This design was run with modified .lib files in place of the original ASAP7 PDK's. Gate delays, capacitances and power were changed (see the excerpt below), so these are not the results of the original ASAP7. The PDK's .lef, .gds and wire RC files are unchanged.

--- src/rtl/axi4_sram_rd_slave_if.sv ---
// AXI4 read-address and read-data channel bundle shared by the SRAM read slave and its master.
interface axi4_sram_rd_slave_if #(
  parameter int A = 32,
  parameter int N = 8,
  parameter int I = 1
);
  logic [I-1:0]   arid;
  logic [A-1:0]   araddr;
  logic [7:0]     arlen;
  logic [2:0]     arsize;
  logic [1:0]     arburst;
  logic           arvalid;
  logic           arready;
  logic [I-1:0]   rid;
  logic [8*N-1:0] rdata;
  logic [1:0]     rresp;
  logic           rlast;
  logic           rvalid;
  logic           rready;

  modport master (
    output arid, araddr, arlen, arsize, arburst, arvalid, rready,
    input  arready, rid, rdata, rresp, rlast, rvalid
  );

  modport slave (
    input  arid, araddr, arlen, arsize, arburst, arvalid, rready,
    output arready, rid, rdata, rresp, rlast, rvalid
  );
endinterface

--- src/rtl/axi4_sram_rd_slave.sv ---
// AXI4 read slave over a 1-cycle-latency synchronous SRAM with a 2-entry credit-managed R FIFO.
// WRAP bursts are served only when AXI4_SRAM_RD_WRAP_EN is defined; otherwise they return SLVERR.
module axi4_sram_rd_slave #(
  parameter int A = 32,
  parameter int N = 8,
  parameter int I = 1
) (
  input  logic                   aclk,
  input  logic                   aresetn,
  axi4_sram_rd_slave_if.slave    bus,
  output logic [A-$clog2(N)-1:0] ram_addr,
  output logic                   ram_rd_en,
  input  logic [8*N-1:0]         ram_rdata
);
  localparam int S  = $clog2(N);
  localparam int DW = 8 * N;

  typedef enum logic {IDLE = 1'b0, BURST = 1'b1} state_t;

  function automatic logic [A-1:0] size_mask(input logic [2:0] size);
    return (A'(1) << size) - A'(1);
  endfunction

  function automatic logic [A-1:0] wrap_mask(input logic [7:0] len, input logic [2:0] size);
    return ((A'(len) + A'(1)) << size) - A'(1);
  endfunction

  function automatic logic [A-1:0] next_addr(input logic [A-1:0] addr, input logic [2:0] size,
                                              input logic [1:0] burst, input logic [7:0] len);
    logic [A-1:0] step;
    logic [A-1:0] wm;
    logic [A-1:0] nxt;
    step = A'(1) << size;
    wm   = wrap_mask(len, size);
    case (burst)
      2'b01:   nxt = (addr & ~size_mask(size)) + step;
      2'b10:   nxt = (addr & ~wm) | ((addr + step) & wm);
      default: nxt = addr;
    endcase
    return nxt;
  endfunction

  function automatic logic burst_err(input logic [2:0] size, input logic [1:0] burst,
                                     input logic wrap_ok);
    return (int'(size) > S) || (burst == 2'b11) || ((burst == 2'b10) && !wrap_ok);
  endfunction

  state_t         state_q, state_d;
  logic           arready_q;
  logic [7:0]     beat_cnt;
  logic [I-1:0]   id_q;
  logic [A-1:0]   addr_q;
  logic [7:0]     len_q;
  logic [2:0]     size_q;
  logic [1:0]     burst_q;
  logic           err_q;
  logic           vld_p0;
  logic [I-1:0]   id_p0;
  logic           last_p0;
  logic           err_p0;
  logic [I-1:0]   fifo_id   [2];
  logic [DW-1:0]  fifo_data [2];
  logic [1:0]     fifo_resp [2];
  logic           fifo_last [2];
  logic           wr_ptr, rd_ptr;
  logic [1:0]     count;
  logic           ar_hs, pop, issue, last_beat, rvalid, wrap_ok;
  logic [2:0]     credit;

`ifdef AXI4_SRAM_RD_WRAP_EN
  always_comb begin
    wrap_ok = (bus.arlen inside {8'd1, 8'd3, 8'd7, 8'd15}) &&
              ((bus.araddr & size_mask(bus.arsize)) == '0);
  end
`else
  assign wrap_ok = 1'b0;
`endif

  assign ar_hs     = bus.arvalid && arready_q;
  assign rvalid    = (count != 2'd0);
  assign pop       = rvalid && bus.rready;
  // Slots already committed (queued + in the SRAM pipe) less the one leaving this cycle.
  assign credit    = {1'b0, count} + {2'b00, vld_p0} - {2'b00, pop};
  assign last_beat = (beat_cnt == len_q);

  always_comb begin
    state_d = state_q;
    issue   = 1'b0;
    case (state_q)
      IDLE: begin
        if (ar_hs) state_d = BURST;
      end
      BURST: begin
        issue = (credit < 3'd2);
        if (issue && last_beat) state_d = IDLE;
      end
    endcase
  end

  always_ff @(posedge aclk or negedge aresetn) begin
    if (!aresetn) begin
      state_q   <= IDLE;
      arready_q <= 1'b0;
      beat_cnt  <= 8'd0;
      vld_p0    <= 1'b0;
      count     <= 2'd0;
      wr_ptr    <= 1'b0;
      rd_ptr    <= 1'b0;
    end else begin
      state_q   <= state_d;
      arready_q <= (state_d == IDLE);
      if (ar_hs)
        beat_cnt <= 8'd0;
      else if (issue)
        beat_cnt <= last_beat ? 8'd0 : beat_cnt + 8'd1;
      vld_p0 <= issue;
      if (vld_p0) wr_ptr <= ~wr_ptr;
      if (pop)    rd_ptr <= ~rd_ptr;
      count <= count + {1'b0, vld_p0} - {1'b0, pop};
    end
  end

  // Stage p0: beat issued to SRAM, metadata waits for ram_rdata.
  always_ff @(posedge aclk) begin
    if (ar_hs) begin
      id_q    <= bus.arid;
      addr_q  <= bus.araddr;
      len_q   <= bus.arlen;
      size_q  <= bus.arsize;
      burst_q <= bus.arburst;
      err_q   <= burst_err(bus.arsize, bus.arburst, wrap_ok);
    end else if (issue) begin
      addr_q  <= next_addr(addr_q, size_q, burst_q, len_q);
    end
    if (issue) begin
      id_p0   <= id_q;
      last_p0 <= last_beat;
      err_p0  <= err_q;
    end
    // Stage p1: SRAM word (or zeroed error slot) lands in the FIFO.
    if (vld_p0) begin
      fifo_id[wr_ptr]   <= id_p0;
      fifo_data[wr_ptr] <= err_p0 ? '0 : ram_rdata;
      fifo_resp[wr_ptr] <= err_p0 ? 2'b10 : 2'b00;
      fifo_last[wr_ptr] <= last_p0;
    end
  end

  assign bus.arready = arready_q;
  assign bus.rvalid  = rvalid;
  assign bus.rid     = rvalid ? fifo_id[rd_ptr]   : '0;
  assign bus.rdata   = rvalid ? fifo_data[rd_ptr] : '0;
  assign bus.rresp   = rvalid ? fifo_resp[rd_ptr] : 2'b00;
  assign bus.rlast   = rvalid ? fifo_last[rd_ptr] : 1'b0;
  assign ram_rd_en   = issue && !err_q;
  assign ram_addr    = (state_q == BURST) ? addr_q[A-1:S] : '0;
endmodule

--- src/flat_wrapper.sv ---
// flat-port wrapper written by rule: the top's interface ports become plain ports
module axi4_sram_rd_slave_flat 
#(
  parameter int A = 32,
  parameter int N = 8,
  parameter int I = 1
)
  (aclk, aresetn, ram_addr, ram_rd_en, ram_rdata, bus_arid, bus_araddr, bus_arlen, bus_arsize, bus_arburst, bus_arvalid, bus_rready, bus_arready, bus_rid, bus_rdata, bus_rresp, bus_rlast, bus_rvalid);
  axi4_sram_rd_slave_if #(.A(A), .N(N), .I(I)) bus_i ();
  input  logic aclk;
  input  logic aresetn;
  output logic [A-$clog2(N)-1:0] ram_addr;
  output logic ram_rd_en;
  input  logic [8*N-1:0] ram_rdata;
  input wire logic [$bits(bus_i.arid)-1:0] bus_arid;
  input wire logic [$bits(bus_i.araddr)-1:0] bus_araddr;
  input wire logic [$bits(bus_i.arlen)-1:0] bus_arlen;
  input wire logic [$bits(bus_i.arsize)-1:0] bus_arsize;
  input wire logic [$bits(bus_i.arburst)-1:0] bus_arburst;
  input wire logic [$bits(bus_i.arvalid)-1:0] bus_arvalid;
  input wire logic [$bits(bus_i.rready)-1:0] bus_rready;
  output wire logic [$bits(bus_i.arready)-1:0] bus_arready;
  output wire logic [$bits(bus_i.rid)-1:0] bus_rid;
  output wire logic [$bits(bus_i.rdata)-1:0] bus_rdata;
  output wire logic [$bits(bus_i.rresp)-1:0] bus_rresp;
  output wire logic [$bits(bus_i.rlast)-1:0] bus_rlast;
  output wire logic [$bits(bus_i.rvalid)-1:0] bus_rvalid;
  assign bus_i.arid = bus_arid;
  assign bus_i.araddr = bus_araddr;
  assign bus_i.arlen = bus_arlen;
  assign bus_i.arsize = bus_arsize;
  assign bus_i.arburst = bus_arburst;
  assign bus_i.arvalid = bus_arvalid;
  assign bus_i.rready = bus_rready;
  assign bus_arready = bus_i.arready;
  assign bus_rid = bus_i.rid;
  assign bus_rdata = bus_i.rdata;
  assign bus_rresp = bus_i.rresp;
  assign bus_rlast = bus_i.rlast;
  assign bus_rvalid = bus_i.rvalid;
  axi4_sram_rd_slave #(.A(A), .N(N), .I(I)) u_core (.aclk(aclk), .aresetn(aresetn), .bus(bus_i), .ram_addr(ram_addr), .ram_rd_en(ram_rd_en), .ram_rdata(ram_rdata));
endmodule
--- config.mk ---
export PLATFORM = asap7
export DESIGN_NAME = axi4_sram_rd_slave_flat
export DESIGN_NICKNAME = d
export VERILOG_FILES = /design/src/rtl/axi4_sram_rd_slave_if.sv /design/src/rtl/axi4_sram_rd_slave.sv /design/src/flat_wrapper.sv
export SDC_FILE = /design/constraint.sdc
export NUM_CORES = 1
export LEC_CHECK = 0
export BUFFER_PORTS_ARGS = -buffer_cell BUFx2_ASAP7_75t_R
export CORE_UTILIZATION = 60
export CORNER = TC
export CTS_CLUSTER_SIZE = 16
export DETAILED_ROUTE_END_ITERATION = 7
export GPL_TIMING_DRIVEN = 0
export HOLD_SLACK_MARGIN = 3.0
export PLACE_DENSITY = 0.85
export SYNTH_ARGS = -nofsm -noshare
export SYNTH_HDL_FRONTEND = slang
export SYNTH_SLANG_ARGS = --single-unit
export TC_NLDM_LIB_FILES = /design/modified/asap7sc7p5t_AO_RVT_TT_nldm_211120.lib /design/modified/asap7sc7p5t_INVBUF_RVT_TT_nldm_220122.lib /design/modified/asap7sc7p5t_OA_RVT_TT_nldm_211120.lib /design/modified/asap7sc7p5t_SIMPLE_RVT_TT_nldm_211120.lib /design/modified/asap7sc7p5t_SEQ_RVT_TT_nldm_220123.lib
--- constraint.sdc ---
# times in ps, capacitances in fF
create_clock -name aclk -period 850 [get_ports aclk]
set_clock_uncertainty 15 [all_clocks]
set_input_delay 170 -clock aclk [delete_from_list [all_inputs] [get_ports aclk]]
set_output_delay 170 -clock aclk [all_outputs]
set_load 0.5 [all_outputs]
--- asap7_excerpts/config.mk ---
# Excerpt of asap7/config.mk
# The design's config.mk overrides what is set with ?=.
export DONT_USE_CELLS          = *x1p*_ASAP7* *xp*_ASAP7*
export DONT_USE_CELLS          += SDF* ICG*
export MIN_ROUTING_LAYER       ?= M2
export MIN_CLK_ROUTING_LAYER   ?= M4
export MAX_ROUTING_LAYER       ?= M7
--- asap7_excerpts/tech.lef ---
# Excerpt of asap7/lef/asap7_tech_1x_201209.lef
LAYER M2
  TYPE ROUTING ;
  DIRECTION HORIZONTAL ;
  WIDTH 0.018 ;
  PITCH 0.045 0.036 ;
END M2
LAYER M3
  TYPE ROUTING ;
  DIRECTION VERTICAL ;
  PITCH 0.036 ;
  WIDTH 0.018 ;
END M3
LAYER M4
  TYPE ROUTING ;
  DIRECTION HORIZONTAL ;
  PITCH 0.048 ;
  WIDTH 0.024 ;
END M4
LAYER M5
  TYPE ROUTING ;
  DIRECTION VERTICAL ;
  PITCH 0.048 ;
  WIDTH 0.024 ;
END M5
LAYER M6
  TYPE ROUTING ;
  DIRECTION HORIZONTAL ;
  PITCH 0.064 ;
  WIDTH 0.032 ;
END M6
LAYER M7
  TYPE ROUTING ;
  DIRECTION VERTICAL ;
  PITCH 0.064 ;
  WIDTH 0.032 ;
  TYPE ROUTING ;
  DIRECTION VERTICAL ;
END M7
# Excerpt of asap7/lef/asap7sc7p5t_28_R_1x_220121a.lef
SITE asap7sc7p5t
  CLASS CORE ;
  SIZE 0.054 BY 0.270 ;
END asap7sc7p5t
--- asap7_excerpts/setRC.tcl ---
# Excerpt of asap7/setRC.tcl
# kohm/um and fF/um, for estimates until the routed wires are extracted.
set_layer_rc -layer M2 -resistance 4.62311E-02 -capacitance 1.84542E-01
set_layer_rc -layer M3 -resistance 3.63251E-02 -capacitance 1.53955E-01
set_layer_rc -layer M4 -resistance 2.03083E-02 -capacitance 1.89434E-01
set_layer_rc -layer M5 -resistance 1.93005E-02 -capacitance 1.71593E-01
set_layer_rc -layer M6 -resistance 1.18619E-02 -capacitance 1.76146E-01
set_layer_rc -layer M7 -resistance 1.25311E-02 -capacitance 1.47030E-01
set_wire_rc -signal -resistance 3.23151E-02 -capacitance 1.73323E-01
set_wire_rc -clock -resistance 5.13971E-02 -capacitance 1.44549E-01
--- asap7_excerpts/modified/cells.lib ---
/* modified .lib (not the original values) */
/* An excerpt, not the whole library; the values are the modified ones that the flow read. It holds,
   for a selection of cell families, the type with the most instances after synthesis (run 1). It
   also covers part of the worst setup path after layout (run 1). Delay tables are given for some
   arcs of that path, cut to the rows and columns near its slews and loads. Of an arc's conditions,
   only those that set its delay on the path are kept. The other tables are samples, cut to their
   first index points. All files have the units and conditions of the first. Everything else is left
   out. */
/* /design/modified/asap7sc7p5t_AO_RVT_TT_nldm_211120.lib (modified) */
library (asap7sc7p5t_AO_RVT_TT_nldm_211120) {
  delay_model : table_lookup;
  capacitive_load_unit (1,ff);
  leakage_power_unit : "1pW";
  time_unit : "1ps";
  voltage_unit : "1V";
  nom_voltage : 0.7;
  lu_table_template (delay_template_7x7_x1) {
    variable_1 : input_net_transition;
    variable_2 : total_output_net_capacitance;
  }
  power_lut_template (power_template_7x7_x1) {
    variable_1 : input_transition_time;
    variable_2 : total_output_net_capacitance;
  }
  cell (AO21x1_ASAP7_75t_R) {
    area : 0.08748;
    leakage_power () {
      value : 47.3199;
    }
    pin (Y) {
      direction : output;
      function : "(A1 * A2) + (B)";
      internal_power () {
        related_pin : "B";
        when : "(!A1 * !A2)";
        rise_power (power_template_7x7_x1) {
          index_1 ("5, 10");
          index_2 ("0.72, 1.44");
          values ( \
            "0.0960184, 0.0998697", \
            "0.0920664, 0.0957001" \
          );
        }
      }
    }
    pin (A1) {
      direction : input;
      capacitance : 0.594947;
    }
    pin (A2) {
      direction : input;
      capacitance : 0.609921;
    }
    pin (B) {
      direction : input;
      capacitance : 0.610689;
    }
  }
  cell (AO22x1_ASAP7_75t_R) {
    area : 0.13122;
    pin (Y) {
      direction : output;
      function : "(A1 * A2) + (B1 * B2)";
      timing () {
        related_pin : "B1";
        timing_sense : positive_unate;
        timing_type : combinational;
        when : "(!A1 * A2 * B2)";
        cell_rise (delay_template_7x7_x1) {
          index_1 ("10, 20");
          index_2 ("1.44, 2.88, 5.76");
          values ( \
            "16.6205, 20.7847, 28.5001", \
            "18.0791, 22.2347, 29.9667" \
          );
        }
      }
    }
    pin (A1) {
      direction : input;
      capacitance : 0.399416;
    }
    pin (A2) {
      direction : input;
      capacitance : 0.437176;
    }
    pin (B1) {
      direction : input;
      capacitance : 0.424717;
    }
    pin (B2) {
      direction : input;
      capacitance : 0.453083;
    }
  }
}
/* /design/modified/asap7sc7p5t_INVBUF_RVT_TT_nldm_220122.lib (modified) */
library (asap7sc7p5t_INVBUF_RVT_TT_nldm_211120) {
  lu_table_template (delay_template_7x7_x1) {
    variable_1 : input_net_transition;
    variable_2 : total_output_net_capacitance;
  }
  cell (BUFx2_ASAP7_75t_R) {
    area : 0.0729;
    leakage_power () {
      value : 73.67;
    }
    pin (Y) {
      direction : output;
      function : "A";
      timing () {
        related_pin : "A";
        timing_sense : positive_unate;
        timing_type : combinational;
        cell_rise (delay_template_7x7_x1) {
          index_1 ("5, 10, 20, 40, 80");
          index_2 ("1.44, 2.88, 5.76, 11.52");
          values ( \
            "11.3118, 13.5265, 17.5174, 25.1578", \
            "12.4992, 14.6674, 18.7314, 26.3263", \
            "14.6571, 16.8399, 20.8132, 28.4063", \
            "18.2352, 20.4864, 24.5011, 32.1268", \
            "23.0838, 25.4021, 29.4459, 37.1125" \
          );
        }
      }
    }
    pin (A) {
      direction : input;
      capacitance : 0.577021;
    }
  }
  cell (INVx1_ASAP7_75t_R) {
    area : 0.04374;
    leakage_power () {
      value : 35.2996;
    }
    pin (Y) {
      direction : output;
      function : "!A";
      timing () {
        related_pin : "A";
        timing_sense : negative_unate;
        timing_type : combinational;
        cell_rise (delay_template_7x7_x1) {
          index_1 ("5, 10, 20");
          index_2 ("0.72, 1.44, 2.88");
          values ( \
            "3.868, 5.5111, 8.72228", \
            "4.87164, 6.5049, 9.69522", \
            "6.49219, 8.55042, 11.8522" \
          );
        }
      }
    }
    pin (A) {
      direction : input;
      capacitance : 0.94849;
    }
  }
}
/* /design/modified/asap7sc7p5t_OA_RVT_TT_nldm_211120.lib (modified) */
library (asap7sc7p5t_OA_RVT_TT_nldm_211120) {
  lu_table_template (delay_template_7x7_x1) {
    variable_1 : input_net_transition;
    variable_2 : total_output_net_capacitance;
  }
  cell (OA211x2_ASAP7_75t_R) {
    area : 0.11664;
    leakage_power () {
      value : 66.5473;
    }
    pin (Y) {
      direction : output;
      function : "(A1 * B * C) + (A2 * B * C)";
      timing () {
        related_pin : "A1";
        timing_sense : positive_unate;
        timing_type : combinational;
        cell_rise (delay_template_7x7_x1) {
          index_1 ("5, 10");
          index_2 ("1.44, 2.88");
          values ( \
            "13.5456, 15.7013", \
            "14.2711, 16.4295" \
          );
        }
      }
    }
    pin (A1) {
      direction : input;
      capacitance : 0.527139;
    }
    pin (A2) {
      direction : input;
      capacitance : 0.558261;
    }
    pin (B) {
      direction : input;
      capacitance : 0.425317;
    }
    pin (C) {
      direction : input;
      capacitance : 0.43681;
    }
  }
}
/* /design/modified/asap7sc7p5t_SIMPLE_RVT_TT_nldm_211120.lib (modified) */
library (asap7sc7p5t_SIMPLE_RVT_TT_nldm_211120) {
  lu_table_template (delay_template_7x7_x1) {
    variable_1 : input_net_transition;
    variable_2 : total_output_net_capacitance;
  }
  power_lut_template (power_template_7x7_x1) {
    variable_1 : input_transition_time;
    variable_2 : total_output_net_capacitance;
  }
  cell (AND3x1_ASAP7_75t_R) {
    area : 0.08748;
    leakage_power () {
      value : 63.4788;
    }
    pin (Y) {
      direction : output;
      function : "(A * B * C)";
      timing () {
        related_pin : "C";
        timing_sense : positive_unate;
        timing_type : combinational;
        cell_rise (delay_template_7x7_x1) {
          index_1 ("10, 20, 40");
          index_2 ("1.44, 2.88, 5.76");
          values ( \
            "17.9371, 22.0722, 29.6333", \
            "19.0517, 23.1768, 30.734", \
            "20.9676, 25.1546, 32.7483" \
          );
        }
      }
      internal_power () {
        related_pin : "C";
        rise_power (power_template_7x7_x1) {
          index_1 ("5, 10");
          index_2 ("0.72, 1.44, 2.88");
          values ( \
            "0.0586514, 0.0612098, 0.0639597", \
            "0.0567227, 0.0591639, 0.0619302" \
          );
        }
      }
    }
    pin (A) {
      direction : input;
      capacitance : 0.642833;
    }
    pin (B) {
      direction : input;
      capacitance : 0.602786;
    }
    pin (C) {
      direction : input;
      capacitance : 0.601996;
    }
  }
  cell (NAND2x1_ASAP7_75t_R) {
    area : 0.08748;
    leakage_power () {
      value : 39.2313;
    }
    pin (Y) {
      direction : output;
      function : "(!A) + (!B)";
      timing () {
        related_pin : "A";
        timing_sense : negative_unate;
        timing_type : combinational;
        cell_rise (delay_template_7x7_x1) {
          index_1 ("5, 10, 20");
          index_2 ("0.72, 1.44, 2.88");
          values ( \
            "8.40545, 10.8065, 15.4895", \
            "9.79493, 12.2747, 16.9421", \
            "12.7581, 15.1911, 19.9164" \
          );
        }
      }
    }
    pin (A) {
      direction : input;
      capacitance : 1.32685;
    }
    pin (B) {
      direction : input;
      capacitance : 1.32704;
    }
  }
  cell (NOR2x1_ASAP7_75t_R) {
    area : 0.08748;
    leakage_power () {
      value : 50.0583;
    }
    pin (Y) {
      direction : output;
      function : "(!A * !B)";
      timing () {
        related_pin : "A";
        timing_sense : negative_unate;
        timing_type : combinational;
        cell_rise (delay_template_7x7_x1) {
          index_1 ("5, 10, 20");
          index_2 ("0.72, 1.44, 2.88");
          values ( \
            "7.12204, 9.27502, 13.5164", \
            "8.27587, 10.4459, 14.7093", \
            "10.1078, 12.5224, 16.8088" \
          );
        }
      }
    }
    pin (A) {
      direction : input;
      capacitance : 1.43194;
    }
    pin (B) {
      direction : input;
      capacitance : 1.45457;
    }
  }
  cell (OR2x2_ASAP7_75t_R) {
    area : 0.08748;
    pin (Y) {
      direction : output;
      function : "(A) + (B)";
      timing () {
        related_pin : "B";
        timing_sense : positive_unate;
        timing_type : combinational;
        cell_rise (delay_template_7x7_x1) {
          index_1 ("10, 20");
          index_2 ("1.44, 2.88, 5.76");
          values ( \
            "13.7074, 16.127, 20.3826", \
            "16.0526, 18.4085, 22.6521" \
          );
        }
      }
    }
    pin (A) {
      direction : input;
      capacitance : 0.684068;
    }
    pin (B) {
      direction : input;
      capacitance : 0.703031;
    }
  }
  cell (OR3x1_ASAP7_75t_R) {
    area : 0.08748;
    leakage_power () {
      value : 53.3447;
    }
    pin (Y) {
      direction : output;
      function : "(A) + (B) + (C)";
    }
    pin (A) {
      direction : input;
      capacitance : 0.798537;
    }
    pin (B) {
      direction : input;
      capacitance : 0.746634;
    }
    pin (C) {
      direction : input;
      capacitance : 0.74702;
    }
  }
  cell (TIEHIx1_ASAP7_75t_R) {
    area : 0.04374;
    leakage_power () {
      value : 0.605015;
    }
    pin (H) {
      direction : output;
      function : "1";
    }
  }
  cell (XNOR2x2_ASAP7_75t_R) {
    area : 0.16038;
    leakage_power () {
      value : 137.191;
    }
    pin (Y) {
      direction : output;
      function : "(A * B) + (!A * !B)";
      timing () {
        related_pin : "A";
        timing_sense : positive_unate;
        timing_type : combinational;
        when : "B";
        cell_rise (delay_template_7x7_x1) {
          index_1 ("5, 10");
          index_2 ("1.44, 2.88, 5.76");
          values ( \
            "18.5456, 21.6754, 27.0504", \
            "19.5234, 22.6529, 28.0289" \
          );
        }
      }
    }
    pin (A) {
      direction : input;
      capacitance : 1.17691;
    }
    pin (B) {
      direction : input;
      capacitance : 1.13782;
    }
  }
}
/* /design/modified/asap7sc7p5t_SEQ_RVT_TT_nldm_220123.lib (modified) */
library (asap7sc7p5t_SEQ_RVT_TT_nldm_220123) {
  lu_table_template (delay_template_7x7) {
    variable_1 : input_net_transition;
    variable_2 : total_output_net_capacitance;
  }
  power_lut_template (passive_power_template_7x1) {
    variable_1 : input_transition_time;
  }
  cell (DFFHQNx1_ASAP7_75t_R) {
    area : 0.2916;
    leakage_power () {
      value : 126.355;
    }
    pin (QN) {
      direction : output;
      function : "IQN";
      timing () {
        related_pin : "CLK";
        timing_sense : non_unate;
        timing_type : rising_edge;
        cell_rise (delay_template_7x7) {
          index_1 ("5, 10, 20");
          index_2 ("0.72, 1.44");
          values ( \
            "34.2265, 37.7837", \
            "35.4862, 39.0475", \
            "37.8648, 41.4271" \
          );
        }
      }
    }
    pin (CLK) {
      direction : input;
      capacitance : 0.469989;
      internal_power () {
        when : "(!D * !QN)";
        fall_power (passive_power_template_7x1) {
          index_1 ("5, 10");
          values ( \
            "0.510715, 0.50766" \
          );
        }
      }
    }
    pin (D) {
      direction : input;
      capacitance : 0.553234;
    }
    ff (IQN,IQNN) {
      clocked_on : "CLK";
      next_state : "!D";
    }
  }
}
# results with the modified .lib
* The excerpt's cells in the synthesized netlist (run 1)
** Cells by type
- DFFHQNx1 :: count 184, area of all instances 53.654 um2
- AO21x1 :: count 182, area of all instances 15.921 um2
- AND3x1 :: count 170, area of all instances 14.872 um2
- INVx1 :: count 167, area of all instances 7.305 um2
- BUFx2 :: count 112, area of all instances 8.165 um2
- NAND2x1 :: count 109, area of all instances 9.535 um2
- OA211x2 :: count 80, area of all instances 9.331 um2
- NOR2x1 :: count 52, area of all instances 4.549 um2
- OR3x1 :: count 45, area of all instances 3.937 um2
- XNOR2x2 :: count 26, area of all instances 4.170 um2
- OR2x2 :: count 23, area of all instances 2.012 um2
- AO22x1 :: count 4, area of all instances 0.525 um2
- TIEHIx1 :: count 1, area of all instances 0.044 um2
- types not in the excerpt (31) :: count 231, area of all instances 31.332 um2
- total :: count 1386, area of all instances 165.352 um2

* Cell delays on the worst setup path of the routed design (run 1)
Loads are pin plus wire capacitance. Wire resistance can move a delay away from a plain table lookup.
** Start of the path
- Path kind :: input-to-output
- Input arrival :: 170.0 ps
** Arcs
- BUFx2 :: pins A to Y, edges rise to rise, wire delay to the input 0.3 ps, input slew 1.0 ps, fanout 4, output load 3.55 fF, cell delay 13.3 ps, arrival at the output 183.7 ps
- OR2x2 :: pins B to Y, edges rise to rise, wire delay to the input 0.5 ps, input slew 13.4 ps, fanout 3, output load 2.13 fF, cell delay 15.6 ps, arrival at the output 199.7 ps
- AO22x1 :: pins B1 to Y, edges rise to rise, wire delay to the input 0.2 ps, input slew 10.4 ps, fanout 4, output load 3.99 fF, cell delay 23.6 ps, arrival at the output 223.5 ps
- AND3x1 :: pins C to Y, edges rise to rise, wire delay to the input 0.6 ps, input slew 27.5 ps, fanout 2, output load 2.87 fF, cell delay 23.7 ps, arrival at the output 247.8 ps
- BUFx2 :: pins A to Y, edges rise to rise, wire delay to the input 0.4 ps, input slew 20.2 ps, fanout 1, output load 0.64 fF, cell delay 13.5 ps, arrival at the output 261.7 ps
** At the end point
- Arrival time :: 261.7 ps
- Data required time :: 665.0 ps
- Setup slack :: 403.3 ps

# results with the modified .lib
==> metrics.md, run 1 <==
| Metric | Value |
|---|---|
| Max-Cap Viols | 0 |
| Dpl hpwl | 3.01 mm |
| Setup-failing EPs final | 0 |
| Remaining routing DRC violations | 0 |
| Vias/cell | 7.69 |
| Crit path capture type | output pin |
| Top FF cell, synth | DFFHQNx1 |
| Overall Power | 1.91 mW |
| GRT Overall Usage | 13.5% |
| Antenna diodes | 0 |
| WL/cell | 2.25 um |
| Cell Area, Synth | 165 um^2 |
| Worst min path class | reg -> reg |
| Worst-Skew Late Latency | 59 ps |
| Worst EP required | 665 ps |
| # IOs | 214 |
| Most frequent cells in the layout | BUFx2, DFFHQNx1, AO21x1 |
| DIE AREA | 346 um^2 |
| Setup_tns | 0 ps |
| Initial core utilization | 60.8% |
| Initial DRC count | 301 |
| Post-CTS setup buffers | 0 |
| Relative slew margins | 74.6% |
| Final Wtd Congestion | 0.566 |
| CTS tree | done |
| PwrDens | 10,000 mW/mm^2 |
| Pleak | 86.4 nW |
| Synth top area share | 32.4% |
| Max Slew Vio Count | 0 |
| Top cells by area, synth | DFFHQNx1, AO21x1, AND3x1, NAND2x1, OA211x2 |
| Final net count | 1,744 |
| Via count | 13.6k |
| Netlist cell types | 44 |
| Total grt overflow | 0 |
| Final Cycle Share | 52.6% |
| Final core occ | 70.1% |
| Most common cell after layout, fill and taps aside | BUFx2 |
| Root Buffer | BUFx4 |
| Async set or reset register ratio after synthesis | 7.54% |
| Pre-antenna DRT Iters | 4 |
| Routed WL | 3.96 mm |
| Vias in the first global route | 12.4k |
| Die width | 18.6 um |
| Reg2reg setup slack | 536 ps |
| # rows | 61 |
| Worst vdd rail ir drop | 0.00498 V |
| First-pass GRT wire length | 6.08 mm |
| Worst-path fanout max | 4 |
| Area growth syn-to-layout | 15.4% |
| Max Clk Rate | 2240 MHz |
| Post-synth top area cell | DFFHQNx1 |
| Fin crit period | 447 ps |
| Clock transition at path regs | 12 ps |
| Share of cells above drive strength 1 | 36.5% |
| Core Area | 272 um^2 |
| CP Class | in -> out |
| Post-DRT Antenna Nets | 0 |
| Port Buffer Count | 211 |
| Total CTS buffers | 17 |
| Crit path DAT | 262 ps |
| Synthesized flop and latch total | 199 |
| Outcome | completed |
| Ys Warns | 1 |
| Fin. Hold Viols | 0 |
| Syn_area_per_cell | 0.119 um^2 |
| Sequential fraction of the synthesis area | 35.9% |
| Post-CTS sizing | 0 |
| Num Clock Sinks | 199 |
| RSZ-0062 raised after global routing | false |
| Largest net degree at the start of global routing | 23 |
| Final hold slack | 23.7 ps |
| Worst Setup Start Kind | input port |
| Htree depth | 4 |
| Syn Inst Count | 1,386 |
| Post-CTS Hold Fix Bufs | 0 |
| Slew @ Worst Pin | 81.2 ps |
| CTS Buffer Depth | 2 |
| Die height | 18.6 um |
kinds of logic (layout without fill, tap and decap cells):
kind of cell	count (synthesis)	after routing	synth area share, %
xor+xnor	44	44	4.28
simple gates	472	472	25.6
flops	199	199	35.9
compound gates	382	382	24.3
buf+inv	287	530	9.88
other cells	2	16	0.0529
through the flow:
| step | cell area [um^2] | setup WS, ps | instances |
|---|---|---|---|
| after CTS | 191 | 403 | 1765 |
| after global placement | 185 | 405 | 1733 |
| final | 191 | 403 | 1765 |
| after floorplan | 166 | 440 | 1400 |
| after global routing | 191 | 401 | 1765 |
| after detailed placement | 185 | 404 | 1733 |
flip-flops by register name (all words and copies together) (netlist names), 2 cells and up:
signal            cells
u_core.fifo_last      2
u_core.count          2
u_core.fifo_resp      2
u_core.len_q          8
u_core.burst_q        2
u_core.fifo_data    128
u_core.beat_cnt       8
u_core.addr_q        32
u_core.fifo_id        2
u_core.size_q         3
path summary, 6_finish.rpt:
path	startpoint	to	depth (start not counted)
min in group asynchronous	aresetn	u_core.beat_cnt[4]	1
max	bus_rready	ram_rd_en	5
min reg2reg	u_core.fifo_resp[0][1]	u_core.fifo_resp[0][1]	1
max in group asynchronous	aresetn	u_core.wr_ptr	1
min	u_core.fifo_resp[0][1]	u_core.fifo_resp[0][1]	1
max reg2reg	u_core.addr_q[0]	u_core.addr_q[31]	10
synthesized netlist by cell type, types with 3 or more instances:
cell,number
INVx1,167
NAND3x1,3
OAI22x1,3
OR3x1,45
AO221x1,8
OA21x2,48
DFFHQNx1,184
XOR2x2,17
AND4x1,6
AO22x1,4
AND2x2,26
AOI21x1,16
BUFx6f,3
BUFx3,5
OR5x1,6
AO21x1,182
AOI211x1,4
OR4x1,25
OAI21x1,14
AND3x1,170
BUFx2,112
DFFASRHQNx1,15
NAND2x1,109
OR2x2,23
NOR2x1,52
AO32x1,10
XNOR2x2,26
OA211x2,80
worst max-delay path, stage by stage:
cell and delay, ps:
BUFx2 13, OR2x2 16, AO22x1 24, AND3x1 24, BUFx2 13
final cells by class:
class | instances | area, um^2
clock buffer | 18 | 3.57
inverter | 167 | 7.30
tap | 122 | 3.56
tie | 16 | 0.700
multi-input combinational | 898 | 89.6
sequential | 199 | 59.3
timing repair buffer | 211 | 15.4
clock inverter | 14 | 2.33
fill | 1474 | 81.3
buffer | 120 | 9.04
metal layers:
layer	part of all wire (%)	vias to the layer above	routed length (um)	track usage [%]
M3	50	1114	1970	28.7
M4	13	174	497	2.55
M1	-	5185	-	-
M2	33	7103	1330	30.6
M7	0	-	0	0
M6	0	0	0	0
M5	4.3	0	172	3.87
where the power goes:
part           internal [mW]  switching (mW)
registers              0.491           0.118
logic                  0.446           0.659
clock network         0.0711           0.130
total                   1.01           0.906
(Power assumes the default switching activity.)
==> inputs of run 2 (changes only) <==
--- a/config.mk
+++ b/config.mk
@@ -5,14 +5,15 @@
 export SDC_FILE = /design/constraint.sdc
 export NUM_CORES = 1
 export LEC_CHECK = 0
+export ABC_AREA = 1
 export BUFFER_PORTS_ARGS = -buffer_cell BUFx2_ASAP7_75t_R
-export CORE_UTILIZATION = 60
+export CORE_UTILIZATION = 53
 export CORNER = TC
 export CTS_CLUSTER_SIZE = 16
 export DETAILED_ROUTE_END_ITERATION = 7
 export GPL_TIMING_DRIVEN = 0
 export HOLD_SLACK_MARGIN = 3.0
-export PLACE_DENSITY = 0.85
+export PLACE_DENSITY = 0.8
 export SYNTH_ARGS = -nofsm -noshare
 export SYNTH_HDL_FRONTEND = slang
 export SYNTH_SLANG_ARGS = --single-unit
==> constraint.sdc (replaced) <==
# times in ps, capacitances in fF
create_clock -name aclk -period 355 [get_ports aclk]
set_clock_uncertainty 15 [all_clocks]
set_input_delay 71 -clock aclk [delete_from_list [all_inputs] [get_ports aclk]]
set_output_delay 71 -clock aclk [all_outputs]
set_load 0.5 [all_outputs]
# results with the modified .lib
==> metrics.md, run 2 <==
| Metric | Value |
|---|---|
| Ys Warns | 1 |
| Vias/cell | 7.39 |
| Max-Cap Viols | 0 |
| Final Cycle Share | 96.3% |
| Pre-antenna DRT Iters | 6 |
| RSZ-0062 raised after global routing | false |
| Largest net degree at the start of global routing | 21 |
| Die height | 20.1 um |
| Sequential fraction of the synthesis area | 34.1% |
| Num Clock Sinks | 199 |
| Grt M4 use | 3.02% |
| Final Wtd Congestion | 0.571 |
| Top flop regs | u_core.fifo_data (128), u_core.addr_q (32) |
| M3 GRT Util | 24.7% |
| Remaining routing DRC violations | 0 |
| Power Internal | 1.18 mW |
| Commonest cells post-synth | INVx1, AO21x1, AND3x1 |
| P_sw | 0.897 mW |
| Fin. Hold Viols | 0 |
| Root Buffer | BUFx4 |
| Most frequent cells in the layout | BUFx2, INVx1, AO21x1 |
| CTS tree | done |
| Cell Area, Synth | 174 um^2 |
| Placed cell areas | 194 um^2 |
| Vias in the first global route | 12.9k |
| M2 Track Usage GR | 27.5% |
| Worst hold path depth | 3 |
| Top cells by area, synth | DFFHQNx1, AO21x1, AND3x1, OAI21x1, INVx1 |
| Fin crit period | 342 ps |
| Top Usage Layer GRT | M2 |
| Post-route cell area | 200 um^2 |
| Port Buffer Count | 211 |
| Total grt overflow | 0 |
| Placed instance count | 1,882 |
| Pleak | 107 nW |
| Worst-Skew Late Latency | 59 ps |
| Relative slew margins | 82.4% |
| Sw Ratio | 43.2% |
| GRT Overall Usage | 12.1% |
| Netlist cell types | 43 |
| First-pass GRT wire length | 6.36 mm |
| Worst Setup Start Kind | register |
| Area growth syn-to-layout | 14.9% |
| Logic pwr share | 43.3% |
| Flop pwr share | 33.6% |
| Setup_tns | 0 ps |
| Synth top area share | 30.8% |
| Setup WS pre-CTS | 46.1 ps |
| # rows | 66 |
| Crit path DAT | 256 ps |
| Reg2reg setup slack | 54 ps |
| Max reg flops | 128 |
| Dpl hpwl | 3.12 mm |
| Htree depth | 4 |
| Share of cells above drive strength 1 | 30.4% |
| Hold EP | u_core.addr_q[23] |
| Worst EP required | 269 ps |
| Total CTS buffers | 17 |
| Reg-to-Reg End | u_core.addr_q[20] |
| Top FF cell, synth | DFFHQNx1 |
| Clk pwr share | 23.1% |
| Largest Register | u_core.fifo_data |
| # IOs | 214 |
| Final non-filler cell total | 1,919 |
| Clock transition at path regs | 15 ps |
| M4 routed WL | 485 um |
| CP Class | reg -> out |
| Synthesized flop and latch total | 199 |
| Max Clk Rate | 2930 MHz |
| Worst vdd rail ir drop | 0.00526 V |
| Most common cell after layout, fill and taps aside | BUFx2 |
| Syn Inst Count | 1,525 |
| Async set or reset register ratio after synthesis | 7.54% |
| Overall Power | 2.08 mW |
| Post-synth top area cell | DFFHQNx1 |
| Post-DRT Antenna Nets | 0 |
| DIE AREA | 405 um^2 |
| Hold path start | bus_araddr[23] |
| Max Slew Vio Count | 0 |
| Slew @ Worst Pin | 56.2 ps |
| Worst-path fanout max | 6 |
| Via count | 14.2k |
| PwrDens | 10,400 mW/mm^2 |
| Initial DRC count | 284 |
| Reg2reg start | u_core.size_q[2] |
| Crit path capture type | output pin |
| Initial core utilization | 54.0% |
| Routed WL | 4.11 mm |
| Setup-failing EPs final | 0 |
| Die width | 20.1 um |
| Reg2Reg Depth | 12 |
| Antenna diodes | 0 |
| Syn_area_per_cell | 0.114 um^2 |
| WL/cell | 2.14 um |
| Wire length on M2 | 1.45 mm |
| Core Area | 322 um^2 |
| Final net count | 1,888 |
| Most common cell in the netlist | INVx1 |
| Final WS setup | 13.2 ps |
| Outcome | completed |
| Worst min path class | in -> reg |
| CTS Buffer Depth | 2 |
| WL M3 | 2.01 mm |
[run 2: changes by cell type after synthesis, sizes merged, moves of 17 or more]
cell | previous run | this run
OR3 | 45 | 12
XNOR2 | 26 | 9
OAI21 | 14 | 93
OR2 | 23 | 3
OA21 | 48 | 28
NOR2 | 52 | 83
AND3 | 172 | 197
OR4 | 26 | 0
INV | 167 | 252
AO21 | 183 | 224
[run 2: kinds of logic (layout without fill, tap and decap cells)]
family,Yosys count,in the layout,synth area share (%)
flip-flops,199,199,34.1
XOR/XNOR,28,28,2.59
AND/OR/NAND/NOR,455,455,23.2
buffers and inverters,359,607,11.2
AO/OA/AOI/OAI,481,481,28.8
adder cells (fa/ha/maj),1,1,0.0754
other,2,16,0.0502
[run 2: through the flow]
stage	hold slack, ps	utilization, %
3_5_place_dp	21.8	60.2
4_1_cts	6.40	61.9
2_1_floorplan	19.9	-
3_3_place_gp	20.8	60.2
6_report	7.64	62.1
5_1_grt	4.69	62.1
[run 2: repair_timing]
item / 4_1_cts / 5_1_grt
hold endpoints to repair: 6 / 0
gates resized for setup: 0 / 0
endpoints found under the setup margin: 0 / 1
hold buffers: 1 / 0
setup buffers: 0 / 4
[run 2: power groups by stage]
stage	Sequential [mW]	Combinational [mW]	Clock, mW
5_1_grt	0.701	0.945	0.500
2_1_floorplan	0.712	0.639	0
3_5_place_dp	0.717	0.890	0
6_report	0.699	0.900	0.480
4_1_cts	0.702	0.891	0.481
3_3_place_gp	0.717	0.883	0
[run 2: layout make-up]
type,instances,area [um^2]
tap,132,3.85
buffer,107,8.28
fill,1805,122
clock buffer,19,4.01
inverter,252,11.2
multi-input combinational,965,95.3
timing repair buffer,216,15.8
clock inverter,13,1.65
tie,16,0.700
sequential,199,59.3
[run 2: worst max-delay path by stage]
| stage | endpoint | from | cells past startpoint | slack [ps] |
|---|---|---|---|---|
| after CTS | ram_rd_en | u_core.vld_p0 | 7 | 7 |
| after global placement | u_core.addr_q[4] | bus_rready | 14 | 49 |
| final | ram_rd_en | u_core.count[0] | 8 | 13 |
| after floorplan | u_core.addr_q[4] | bus_rready | 13 | 74 |
| after detailed placement | u_core.addr_q[4] | bus_rready | 14 | 46 |
| after global routing | ram_rd_en | u_core.count[0] | 8 | 3 |
[run 2: per-layer routing]
metal  share of wire [%]  up-vias
M1                     -     5549
M2                    35     7514
M3                    49      953
M4                    12      151
M5                   3.7        4
M6                     0        2
M7                 0.049        -
[run 2: critical path, cell delays in order, from the launching register on]
cell	delay [ps]
DFFASRHQNx1	51
INVx2	10
OAI21x1	17
XOR2x1	27
NAND2x1	11
XOR2x2	33
NOR2x2	16
AND2x2	18
BUFx2	13
==> inputs of run 3 (changes only) <==
--- a/config.mk
+++ b/config.mk
@@ -7,13 +7,14 @@
 export LEC_CHECK = 0
 export ABC_AREA = 1
 export BUFFER_PORTS_ARGS = -buffer_cell BUFx2_ASAP7_75t_R
-export CORE_UTILIZATION = 53
+export CORE_UTILIZATION = 54
 export CORNER = TC
+export CTS_BUF_LIST = BUFx4_ASAP7_75t_R BUFx8_ASAP7_75t_R
 export CTS_CLUSTER_SIZE = 16
 export DETAILED_ROUTE_END_ITERATION = 7
 export GPL_TIMING_DRIVEN = 0
 export HOLD_SLACK_MARGIN = 3.0
-export PLACE_DENSITY = 0.8
+export PLACE_DENSITY = 0.81
 export SYNTH_ARGS = -nofsm -noshare
 export SYNTH_HDL_FRONTEND = slang
 export SYNTH_SLANG_ARGS = --single-unit
# results with the modified .lib
==> metrics.md, run 3 (same netlist as run 2, synthesis figures left out) <==
| Metric | Value |
|---|---|
| Worst-Skew Late Latency | 56 ps |
| Total CTS buffers | 17 |
| M2 Track Usage GR | 28.6% |
| Crit path capture type | output pin |
| Routed WL | 4.08 mm |
| Num Clock Sinks | 199 |
| DIE AREA | 398 um^2 |
| Post-CTS setup buffers | 0 |
| Port Buffer Count | 211 |
| Post-DRT Antenna Nets | 0 |
| Reg2Reg Depth | 12 |
| WL M3 | 2.00 mm |
| CP Class | reg -> out |
| CTS tree | done |
| Max reg flops | 128 |
| Final WS setup | 13.7 ps |
| Total grt overflow | 0 |
| WL/cell | 2.13 um |
| Fin crit period | 341 ps |
| Setup WS pre-CTS | 48.4 ps |
| Most common cell after layout, fill and taps aside | BUFx2 |
| Initial core utilization | 54.5% |
| Post-CTS Hold Fix Bufs | 0 |
| Final Wtd Congestion | 0.582 |
| Slew @ Worst Pin | 53.3 ps |
| Pre-antenna DRT Iters | 4 |
| Top Usage Layer GRT | M2 |
| M3 GRT Util | 25.2% |
| Core Area | 319 um^2 |
| Worst vdd rail ir drop | 0.00435 V |
| Die height | 20.0 um |
| M4 routed WL | 490 um |
| Critical Path Max Stage Delay | 60 ps |
| Max-Cap Viols | 0 |
| Root Buffer | BUFx4 |
| Initial DRC count | 252 |
| # IOs | 214 |
| Final net count | 1,883 |
| Most frequent cells in the layout | BUFx2, INVx1, AO21x1 |
| Max Slew Vio Count | 0 |
| Dpl hpwl | 3.12 mm |
| Top flop regs | u_core.fifo_data (128), u_core.addr_q (32) |
| RSZ-0062 raised after global routing | false |
| Max Clk Rate | 2930 MHz |
| Clock transition at path regs | 16 ps |
| Reg-to-Reg End | u_core.addr_q[20] |
| Setup-failing EPs final | 0 |
| # rows | 66 |
| Via count | 14.1k |
| GRT Overall Usage | 12.3% |
| Largest Register | u_core.fifo_data |
| Relative slew margins | 83.3% |
| Crit path DAT | 255 ps |
| Worst EP required | 269 ps |
| Vias/cell | 7.38 |
| Fin. Hold Viols | 0 |
| Worst-path fanout max | 6 |
| Htree depth | 4 |
| Area growth syn-to-layout | 13.7% |
| Wire length on M2 | 1.45 mm |
| Antenna diodes | 0 |
| Post-CTS sizing | 0 |
| Vias in the first global route | 13.0k |
| Reg2reg setup slack | 56 ps |
| Pleak | 105 nW |
| Worst Setup Start Kind | register |
| Largest net degree at the start of global routing | 18 |
| Worst min path class | in -> async |
| Remaining routing DRC violations | 0 |
| Outcome | completed |
| Die width | 20.0 um |
| Share of cells above drive strength 1 | 30.1% |
| PwrDens | 9960 mW/mm^2 |
| CTS Buffer Depth | 2 |
| Slowest-stage cell, CP | DFFASRHQNx1 |
| Reg2reg start | u_core.size_q[2] |
| Setup_tns | 0 ps |
| First-pass GRT wire length | 6.48 mm |
| Crit-path cells | INVx1 -> NOR2x2 -> XOR2x2 -> XOR2x2 -> NOR2x2 -> AND2x2 -> BUFx2 |
| Final Cycle Share | 96.1% |
| Grt M4 use | 2.90% |
[run 3: worst max-delay path by stage]
stage,start,endpoint,depth (start not counted)
after CTS,u_core.vld_p0,ram_rd_en,7
after global placement,bus_rready,u_core.addr_q[4],14
final,u_core.vld_p0,ram_rd_en,7
after global routing,u_core.vld_p0,ram_rd_en,7
after detailed placement,bus_rready,u_core.addr_q[4],14
after floorplan,bus_rready,u_core.addr_q[4],13
[run 3: worst max-delay path, delay by kind of cell, from the launching register on]
family | cells | cell delay [ps]
flops | 1 | 60
xor+xnor | 2 | 55
simple gates | 3 | 49
buf+inv | 2 | 35
[run 3: cell type report]
cell class,instances,area [um^2]
multi-input cells,965,95.3
clock buffers,19,3.11
fillers,1733,122
repair buffers,211,15.4
tie cells,16,0.700
flip-flops and latches,199,59.3
plain buffers,107,8.28
well taps,132,3.85
inverters,252,11.2
clock inverters,12,0.904
[run 3: routing by layer]
metal,vias to the layer above,share of wire [%]
M1,5538,-
M2,7509,36
M3,917,49
M4,159,12
M5,0,3.5
M6,0,0
M7,-,0
[run 3: through the flow]
| stage | utilization [%] | cells | instance area, um^2 | hold WS (ps) | power, mW |
|---|---|---|---|---|---|
| after global placement | 60.7 | 1882 | 194 | 20.6 | 1.60 |
| after CTS | 62.0 | 1913 | 198 | 5.23 | 1.98 |
| after floorplan | - | 1539 | 175 | 19.9 | 1.35 |
| final | 62.0 | 1913 | 198 | 5.47 | 1.97 |
| after detailed placement | 60.7 | 1882 | 194 | 20.8 | 1.61 |
| after global routing | 62.0 | 1913 | 198 | 3.27 | 2.04 |
[run 3: report_power, final]
| part | leakage, nW | switching [mW] | internal (mW) |
|---|---|---|---|
| clock network | 2.93 | 0.255 | 0.130 |
| logic | 78.5 | 0.550 | 0.336 |
| registers | 23.6 | 0.0450 | 0.655 |
